### config.mk
export PLATFORM = asap7
export DESIGN_NAME = i4003x_shiftreg
export DESIGN_NICKNAME = d
export VERILOG_FILES = /design/src/rtl/i4003x_shiftreg.sv
export SDC_FILE = /design/constraint.sdc
export NUM_CORES = 1
export LEC_CHECK = 0
export BUFFER_PORTS_ARGS = -buffer_cell BUFx2_ASAP7_75t_R
export CAP_MARGIN = 25
export CORE_MARGIN = 1.5
export CORE_UTILIZATION = 50
export CORNER = TC
export DETAILED_ROUTE_END_ITERATION = 8
export HOLD_SLACK_MARGIN = 6.0
export PLACE_DENSITY = 0.74
export SYNTH_ARGS = -nofsm -noshare
export SYNTH_HDL_FRONTEND = slang
export SYNTH_SLANG_ARGS = --single-unit
### constraint.sdc
# times in ps, capacitances in fF
create_clock -name sysclk -period 230 [get_ports sysclk]
set_input_delay 23 -clock sysclk [delete_from_list [all_inputs] [get_ports sysclk]]
set_output_delay 23 -clock sysclk [all_outputs]
set_load 5 [all_outputs]
### src/rtl/i4003x_shiftreg.sv
// i4003x_shiftreg: cascadable serial-in/parallel-out shift register clocked by a
// synchronised cp falling edge, with frame counting and an optional output latch.
module i4003x_shiftreg #(
  parameter int WIDTH = 10,
  parameter int STAGES = 1,
  parameter bit LATCHED = 1'b1,
  localparam int N = WIDTH * STAGES,
  localparam int CW = $clog2(N + 1)
) (
  input  logic          sysclk,
  input  logic          poc_n,
  input  logic          cp,
  input  logic          serial_in,
  input  logic          dir,
  input  logic          load,
  input  logic [N-1:0]  parallel_in,
  input  logic          strobe,
  input  logic          enable,
  output logic [N-1:0]  parallel_out,
  output logic          serial_out,
  output logic          frame_done,
  output logic [CW-1:0] shift_count
);
  logic [1:0] rst_sync;
  logic rst_n, s1, s2, s3, shift_pulse;
  logic [N-1:0] sr, latch, sr_shift;
  // Reset asserts immediately but releases on a sysclk edge.
  always_ff @(posedge sysclk or negedge poc_n)
    if (!poc_n) rst_sync <= '0;
    else rst_sync <= {rst_sync[0], 1'b1};
  assign rst_n = rst_sync[1];
  assign shift_pulse = s3 & ~s2;
  generate
    if (N == 1) begin : g_one
      assign sr_shift = serial_in;
    end else begin : g_multi
      assign sr_shift = dir ? {serial_in, sr[N-1:1]} : {sr[N-2:0], serial_in};
    end
  endgenerate
  always_ff @(posedge sysclk or negedge rst_n)
    if (!rst_n) begin
      {s3, s2, s1} <= '0;
      sr <= '0;
      latch <= '0;
      shift_count <= '0;
      frame_done <= 1'b0;
    end else begin
      {s3, s2, s1} <= {s2, s1, cp};
      frame_done <= 1'b0;
      if (strobe) latch <= sr;
      if (load) begin
        sr <= parallel_in;
        shift_count <= '0;
      end else if (shift_pulse) begin
        sr <= sr_shift;
        shift_count <= (shift_count == CW'(N - 1)) ? '0 : shift_count + CW'(1);
        frame_done <= shift_count == CW'(N - 1);
      end
    end
  assign parallel_out = enable ? (LATCHED ? latch : sr) : '0;
  assign serial_out = dir ? sr[0] : sr[N-1];
endmodule

==> results of run 1 <==
## flip-flops by register name, indices dropped and copies added, names as in the netlist
signal       count
s2               1
s1               1
shift_count      4
s3               1
latch           10
frame_done       1
rst_sync         2
sr              10
## what timing repair did
action / in CTS / in global routing
setup endpoints to repair: 0 / 1
setup buffers: 0 / 2
endpoints found under the hold margin: 15 / 5
gates resized for setup: 0 / 1
hold buffers: 19 / 5
## synth_stat cells, drive strengths merged
| cell type | count | area (µm²) |
|---|---|---|
| BUF | 7 | 0.598 |
| TIEHI | 1 | 0.0437 |
| AOI21 | 2 | 0.233 |
| OR5 | 1 | 0.117 |
| OAI21 | 1 | 0.117 |
| AND3 | 3 | 0.379 |
| AO221 | 1 | 0.146 |
| OR4 | 1 | 0.102 |
| NOR2 | 2 | 0.175 |
| NAND2 | 22 | 1.98 |
| DFFASRHQN | 30 | 11.4 |
| OA21 | 15 | 1.53 |
| OR2 | 1 | 0.0875 |
| INV | 31 | 1.52 |
| OR3 | 4 | 0.350 |
| AND5 | 1 | 0.117 |
| OA22 | 5 | 0.729 |
| OA211 | 7 | 0.816 |
| AND2 | 11 | 1.02 |
| AO21 | 9 | 0.802 |
| OAI22 | 1 | 0.146 |
| OA222 | 3 | 0.525 |
## critical path: stages (launching register included)
cell,delay [ps]
DFFASRHQNx1,78
NAND2x1,18
OA21x2,25
BUFx3,23
## kinds of logic (layout without fill, tap and decap cells)
| group | Yosys count | in the layout | synth area share |
|---|---|---|---|
| flip-flops | 30 | 30 | 0.496 |
| AND/OR/NAND/NOR | 46 | 46 | 0.189 |
| buffers and inverters | 38 | 101 | 0.0923 |
| AO/OA/AOI/OAI | 44 | 44 | 0.220 |
| other | 1 | 31 | 0.00191 |
## worst min path at each step
stage / startpoint / to / slack (ps) / depth (start not counted)
4_1_cts: parallel_in[3] / sr[3]$_DFFE_PN0P_ / 6 / 3
5_1_grt: serial_in / sr[9]$_DFFE_PN0P_ / 6 / 4
3_5_place_dp: poc_n / rst_sync[1]$_DFF_PN0_ / 15 / 1
6_report: serial_in / sr[9]$_DFFE_PN0P_ / 9 / 4
3_3_place_gp: poc_n / rst_sync[1]$_DFF_PN0_ / 15 / 1
2_1_floorplan: poc_n / rst_sync[0]$_DFF_PN0_ / 2 / 0
## power by group through the flow
| stage | clock network, W | logic (W) | registers [W] |
|---|---|---|---|
| 4_1_cts | 0.000116 | 0.0000898 | 0.000150 |
| 3_3_place_gp | 0 | 0.0000831 | 0.000153 |
| 2_1_floorplan | 0 | 0.0000680 | 0.000152 |
| 3_5_place_dp | 0 | 0.0000841 | 0.000154 |
| 5_1_grt | 0.000121 | 0.0000975 | 0.000150 |
| 6_report | 0.000115 | 0.0000931 | 0.000150 |
## per-stage QoR
stage / area [µm²] / hold slack (ps) / setup slack, ps / std cells / total power (W)
2_1_floorplan: 24.2 / 1.84 / 31.2 / 189 / 0.000220
3_3_place_gp: 27.7 / 15.2 / 33.7 / 266 / 0.000236
3_5_place_dp: 27.7 / 15.5 / 29.2 / 266 / 0.000238
4_1_cts: 29.9 / 6.26 / 2.14 / 293 / 0.000356
5_1_grt: 30.5 / 6.37 / 3.58 / 300 / 0.000369
6_report: 30.5 / 9.48 / 12.6 / 300 / 0.000357
## layout make-up
class                           instances  area, µm²
Timing Repair Buffer                   62       4.61
Multi-Input combinational cell         90       9.37
Sequential cell                        30       11.4
Tie cell                               31       1.36
Inverter                               31       1.52
Tap cell                               48       1.40
Clock buffer                            7      0.773
Clock inverter                          1     0.0729
Fill cell                             233       13.3
## routing by layer
metal	GRT usage	vias up
M3	0.108	117
M4	0.0208	28
M7	0	-
M1	-	673
M5	0.0297	0
M6	0	0
M2	0.117	881
==> out/metrics.yaml, run 1 <==
status: "finished, final reports clean"
crit_type: "reg2out"
cp_max_fo: 4
final_common_cell: "BUFx2"
worstSetupStartpointType: "flip-flop"
syn_inst: 159
drv_cap: 0
io_pins: 34
wl_per_cell_um: 1.46
route.m3.wl_um: 217
r2r-end: "shift_count[3]$_DFFE_PN0P_"
rr_worst_depth: 3
netSwitchingFraction: 0.319
fin_skew_ps: 4.86
grt-ovfl-total: 0
setup_viol: 0
slew_violations: 0
vias: 1699
hold_path.class: "in2reg"
initial_core_util: 0.524
crit_end: "serial_out"
antenna_cells: 0
route.m4.wl_um: 42
tritoncts: "built"
detailedPlacementHpwl_um: 325
grtUsageTotal: 0.0560
intPower_w: 0.000244
routed.top_layer: "M5"
min_period_ps: 217
p_per_area_nw_per_um2: 11700
grt_pass1_wl_um: 698
max_freq_mhz: 4600
gp_congestion: 0.485
std_cell_rows: 24
hold_viol_final: 0
r2r_setup_slack_ps: 30
tightestPinTransition_ps: 94.6
cts_max_level: 2
layout-drive-gt1-share: 0.480
ir_drop_mv: 2.71
die_y_um: 9.77
cts.clk_slew.worst_paths_ps: 32
ant_nets: 0
fin_setup_tns_ps: 0
yosysWarnings: 1
layout_common_cells: "BUFx2 (61), TIEHIx1 (31), DFFASRHQNx1 (30)"
utilization: 0.697
clkLatencyLatePin_ps: 51
synth_cell_type_count: 31
max-clock-path-buffers: 2
timing.slew.headroom: 0.704
grt_setup_unrepaired: "no"
yosysSeqAreaShare: 0.496
clockRootBuffer: "BUFx2"
crit_path_end_kind: "output port"
seqPwrFrac: 0.419
r2r_start: "s2$_DFF_PN0_"
drc: 0
area_delta_synth_final_pct: 33.0
clock_power_share: 0.321
cts.sinks: 30
syn_area_um2: 22.9
p_switching_w: 0.000114
cp.arrival_ps: 194
portBuffers: 33
grt_max_degree: 29
dr.pass1.iters: 3
avgSynthCellArea_um2: 0.144
drtIter0Drc: 54
grt_pass1_vias: 1576
required_ps: 207
cts_made_buffers: 5
drt_wl_total_um: 439
die_w_um: 9.77
wl_m2_um: 154
coreArea_um2: 43.7
nets: 269
power_leakage_nw: 20.5
viasPerCell: 5.66
die_area_um2: 95.4
fin_crit_sh: 0.945
crit_start: "sr[0]$_DFFE_PN0P_"
synth_seq_cells: 30
combPwrFrac: 0.261
Note: power is estimated with default switching activity, not from simulation.
==> run 2, diff against run 1 <==
BUFFER_PORTS_ARGS = -buffer_cell BUFx3_ASAP7_75t_R   (was -buffer_cell BUFx2_ASAP7_75t_R)
CORE_MARGIN = not set   (was 1.5)
CTS_CLUSTER_DIAMETER = 25   (was not set)
==> out/metrics.yaml, run 2 (same netlist as run 1, synthesis figures left out) <==
timing.hold.ws_ps: 8.58  # -0.892 ps
hold_viol_final: 0  # unchanged
crit_type: "reg2out"
crit_cells: 3  # unchanged
seqPwrFrac: 0.417  # -0.002
cts_resized: 0  # unchanged
setup_viol: 0  # unchanged
viasPerCell: 5.58  # -1.4%
vias: 1669  # -1.8%
p_per_area_nw_per_um2: 11600  # -0.71%
coreArea_um2: 43.4  # -0.80%
clockRootBuffer: "BUFx2"
reg_top3: "latch (10), sr (10), shift_count (4)"
initial_core_util: 0.528  # +0.00422
critPathBufInv: 1  # unchanged
dr.pass1.iters: 2  # -1
grt_setup_unrepaired: "no"
die_y_um: 8.77  # -10%
cts_hold_buf: 24  # +5
intPower_w: 0.000246  # +1.1%
layout-drive-gt1-share: 0.478  # -0.00207
ant_nets: 0  # unchanged
grtUsageTotal: 0.0699  # +0.0139
cp.arrival_ps: 196  # about the same
max-clock-path-buffers: 2  # unchanged
p_total_w: 0.000359  # +0.38%
cpLargestDelayFamily: "flip-flops"
grt-ovfl-total: 0  # unchanged
portBuffers: 33  # unchanged
required_ps: 207  # about the same
nets: 268  # -0.37%
final_common_cell: "BUFx3"
std_cell_rows: 24  # unchanged
grt_max_degree: 29  # unchanged
worstSetupStartpointType: "flip-flop"
cts_max_level: 2  # unchanged
area_delta_synth_final_pct: 34.5
cts.sinks: 30  # unchanged
grt_pass1_wl_um: 682  # -2.3%
crit_start: "sr[0]$_DFFE_PN0P_"
r2r_setup_slack_ps: 13  # -17 ps
fin_setup_tns_ps: 0  # unchanged
crit_slowest_cell: "DFFASRHQNx1"
layout_common_cells: "BUFx3 (34), BUFx2 (32), TIEHIx1 (31)"
n_fill_cell: 220  # -5.6%
cp_max_fo: 4  # unchanged
drc: 0  # unchanged
hold_path.class: "in2reg"
drt_wl_total_um: 413  # -5.9%
clkLatencyLatePin_ps: 51  # about the same
postCtsSetupRepairBufs: 0  # unchanged
r2r_start: "s2$_DFF_PN0_"
top_usage_layer: "M2"
finalInstanceArea_um2: 30.8  # +1.1%
grtUsagem4: 0.0316  # +0.0108
placed_area_um2: 28.0  # +1.1%
status: "finished, final reports clean"
tightestPinTransition_ps: 98.3  # +3.68 ps
antenna_cells: 0  # unchanged
power_leakage_nw: 21.6  # +5.2%
combPwrFrac: 0.266  # +0.005
rr_worst_depth: 4  # +1
detailedPlacementHpwl_um: 313  # -3.6%
drv_cap: 0  # unchanged
tritoncts: "built"
netSwitchingFraction: 0.314  # -0.00507
io_pins: 34  # unchanged
min_period_ps: 218  # +1.10 ps
cts.clk_slew.worst_paths_ps: 31  # about the same
path_cells: "NAND2x1 -> OA21x2 -> BUFx3"
gp_congestion: 0.505  # +4.0%
clock_power_share: 0.317  # -0.004
cpPeakStageDelay_ps: 80  # +3 ps
gr-usage-m3: 0.139  # +0.0309
die_w_um: 8.77  # -10%
fin_crit_sh: 0.950  # +0.00479
crit_end: "serial_out"
fin_skew_ps: 4.57  # -0.285 ps
wl_per_cell_um: 1.38  # -5.6%
drtIter0Drc: 28  # -48%
grt_pass1_vias: 1570  # -0.38%
die_area_um2: 76.9  # -19%
r2r-end: "sr[9]$_DFFE_PN0P_"
timing.slew.headroom: 0.693  # -0.0115
ir_drop_mv: 3.03  # +12%
grt_util_m2: 0.144  # +0.0278
crit_path_end_kind: "output port"
cts_made_buffers: 5  # unchanged
slew_violations: 0  # unchanged
p_switching_w: 0.000113  # -1.2%
max_freq_mhz: 4580  # -0.50%
## run 2: cell count changes in the layout (fill, tap and decap cells not counted)
| cell | change |
|---|---|
| BUFx3 | +28 |
| BUFx2 | -29 |
## run 2: how the worst min path moves through the flow
stage	from	to	slack, ps	cells after the start
finish	strobe	latch[3]$_DFFE_PN0P_	9	3
CTS	parallel_in[6]	sr[6]$_DFFE_PN0P_	6	3
floorplan	poc_n	rst_sync[0]$_DFF_PN0_	2	0
global placement	poc_n	rst_sync[0]$_DFF_PN0_	14	1
global route	parallel_in[4]	sr[4]$_DFFE_PN0P_	6	3
detailed placement	poc_n	rst_sync[1]$_DFF_PN0_	14	1
## run 2: final cells by class
type | count | area, µm² | share of cell area
timing repair buffer | 61 | 4.94 | 0.160
clock buffer | 7 | 0.773 | 0.0251
multi-input combinational | 90 | 9.37 | 0.304
tap | 48 | 1.40 | 0.0454
tie | 31 | 1.36 | 0.0440
clock inverter | 1 | 0.0729 | 0.00237
inverter | 31 | 1.52 | 0.0492
sequential | 30 | 11.4 | 0.369
## run 2: routing by layer
metal	up-vias	wire length, µm
M4	27	45
M3	99	211
M6	0	0
M7	-	0
M2	872	135
M5	0	20
M1	671	-
## run 2: power by group through the flow
stage	Combinational (W)	Sequential, W	Clock [W]
floorplan	0.0000680	0.000152	0
global placement	0.0000866	0.000153	0
detailed placement	0.0000875	0.000154	0
CTS	0.0000949	0.000150	0.000116
global route	0.0000999	0.000151	0.000120
finish	0.0000954	0.000150	0.000114
## run 2: worst min-delay path, stage by stage
cell     delay, ps
BUFx3           27
NAND2x1         12
OA21x2          16
## run 2: per-stage QoR
step / utilization / worst slack (ps) / cells
final: 0.710 / 11.5 / 299
after CTS: 0.705 / 9.30 / 296
after floorplan: - / 31.2 / 189
after global routing: 0.710 / 4.35 / 299
after detailed placement: 0.645 / 29.6 / 264
after global placement: 0.645 / 33.8 / 264
==> run 3, diff against run 2 <==
CORE_MARGIN = 1.5   (was not set)
==> out/metrics.yaml, run 3 (same netlist as run 1, synthesis figures left out) <==
status: "finished, final reports clean"
route.m4.wl_um: 48  # +6.7%
fin_setup_tns_ps: 0  # unchanged
route.m3.wl_um: 219  # +3.8%
setup_viol: 0  # unchanged
cts_made_buffers: 5  # unchanged
worstSetupStartpointType: "flip-flop"
initial_core_util: 0.524  # -0.00422
final_common_cell: "BUFx3"
wl_m2_um: 146  # +8.1%
clkLatencyLatePin_ps: 50  # about the same
hold_start: "parallel_in[2]"
coreArea_um2: 43.7  # +0.81%
cts_hold_buf: 21  # -13%
r2r-end: "sr[9]$_DFFE_PN0P_"
max-clock-path-buffers: 2  # unchanged
multi_input_area_um2: 9.37  # unchanged
path_cells: "NAND2x1 -> OA21x2 -> BUFx3"
viasPerCell: 5.58  # about the same
drc: 0  # unchanged
min_to: "sr[2]$_DFFE_PN0P_"
cts.sinks: 30  # unchanged
nets: 267  # -0.37%
cts_max_level: 2  # unchanged
die_w_um: 9.77  # +11%
p_per_area_nw_per_um2: 11600  # -0.47%
n_fill_cell: 211  # -4.1%
ant_nets: 0  # unchanged
dr.pass1.iters: 5  # +3
r2r_start: "s2$_DFF_PN0_"
power_leakage_nw: 21.5  # -0.28%
tightestPinTransition_ps: 97.0  # -1.29 ps
crit_slowest_cell: "DFFASRHQNx1"
timing.slew.headroom: 0.697  # +0.00404
io_pins: 34  # unchanged
max_freq_mhz: 4540  # -0.75%
layout-drive-gt1-share: 0.476  # -0.00209
min_period_ps: 220  # +1.65 ps
grt_max_degree: 29  # unchanged
slew_violations: 0  # unchanged
gp_congestion: 0.485  # -3.9%
hold_viol_final: 0  # unchanged
grtUsageTotal: 0.0562  # -0.0136
cp_max_fo: 4  # unchanged
hold_path.class: "in2reg"
die_area_um2: 95.4  # +24%
required_ps: 207  # about the same
hold_depth: 3  # unchanged
area_delta_synth_final_pct: 34.1
grt-ovfl-total: 0  # unchanged
crit_type: "reg2out"
drt_wl_total_um: 432  # +4.6%
layout.area.seq_um2: 11.4  # unchanged
drv_cap: 0  # unchanged
rr_worst_depth: 4  # unchanged
std_cell_rows: 24  # unchanged
die_y_um: 9.77  # +11%
crit_path_end_kind: "output port"
postCtsSetupRepairBufs: 0  # unchanged
fin_skew_ps: 4.05  # -0.517 ps
grt_pass1_wl_um: 705  # +3.4%
wl_per_cell_um: 1.45  # +5.0%
vias: 1662  # -0.42%
tritoncts: "built"
portBuffers: 33  # unchanged
antenna_cells: 0  # unchanged
drtIter0Drc: 39  # +39%
grt_pass1_vias: 1616  # +2.9%
reg_top3: "latch (10), sr (10), shift_count (4)"
clockRootBuffer: "BUFx2"
ir_drop_mv: 2.12  # -30%
cpPeakStageDelay_ps: 80  # about the same
cts_resized: 0  # unchanged
grt_setup_unrepaired: "no"
r2r_setup_slack_ps: 11  # about the same
cts.clk_slew.worst_paths_ps: 29  # -2 ps
fin_crit_sh: 0.957  # +0.00719
routed.top_layer: "M5"
cp.arrival_ps: 197  # +2 ps
p_total_w: 0.000356  # -0.75%
layout_common_cells: "BUFx3 (35), BUFx2 (31), TIEHIx1 (31)"
detailedPlacementHpwl_um: 308  # -1.6%
-- run 3: changes by cell type in the layout (fill, tap and decap cells not counted) --
cell and delta:
BUFx2 -1, BUFx10 -1, BUFx8 +1, INVx3 -1, BUFx3 +1
-- run 3: cell type report --
type | instances | share of cell area
well taps | 48 | 0.0456
repair buffers | 60 | 0.159
clock buffers | 8 | 0.0266
multi-input cells | 90 | 0.305
flip-flops and latches | 30 | 0.370
inverters | 31 | 0.0494
tie cells | 31 | 0.0441
-- run 3: worst max-delay path, delay by kind of cell, from the launching register on --
family	cells	cell delay, ps
compound gates	1	24
buf+inv	1	23
simple gates	1	18
flops	1	80
-- run 3: how the worst max path moves through the flow --
stage                                           from                         end  slack, ps  depth (start not counted)
after floorplan           shift_count[0]$_DFFE_PN0P_        frame_done$_DFF_PN0_         31                          3
after global placement                  s2$_DFF_PN0_           sr[9]$_DFFE_PN0P_         34                          3
after detailed placement                s2$_DFF_PN0_  shift_count[3]$_DFFE_PN0P_         30                          3
after CTS                          sr[0]$_DFFE_PN0P_                  serial_out          9                          3
after global routing               sr[0]$_DFFE_PN0P_                  serial_out        0.6                          3
final                              sr[0]$_DFFE_PN0P_                  serial_out         10                          3
-- run 3: metrics by stage --
step           cells  hold WS [ps]  utilization  worst slack [ps]  cell area, µm²
6_report         298          8.90        0.702              9.85            30.7
2_1_floorplan    189          1.84            -              31.2            24.2
3_3_place_gp     265          13.9        0.642              34.4            28.1
4_1_cts          294          6.71        0.696              8.63            30.4
5_1_grt          298          7.25        0.702             0.602            30.7
3_5_place_dp     265          14.0        0.642              29.9            28.1
-- run 3: report_power, final --
group | total [W] | internal [W] | switching, W | leakage [nW]
Combinational | 0.0000957 | 0.0000481 | 0.0000476 | 15.2
Sequential | 0.000150 | 0.000138 | 0.0000113 | 5.34
Clock | 0.000111 | 0.0000588 | 0.0000521 | 0.955
-- run 3: per-layer routing --
layer / GRT usage / up-vias
M7: 0 / -
M6: 0 / 0
M4: 0.0287 / 25
M5: 0.0220 / 0
M1: - / 669
M2: 0.110 / 854
M3: 0.114 / 114
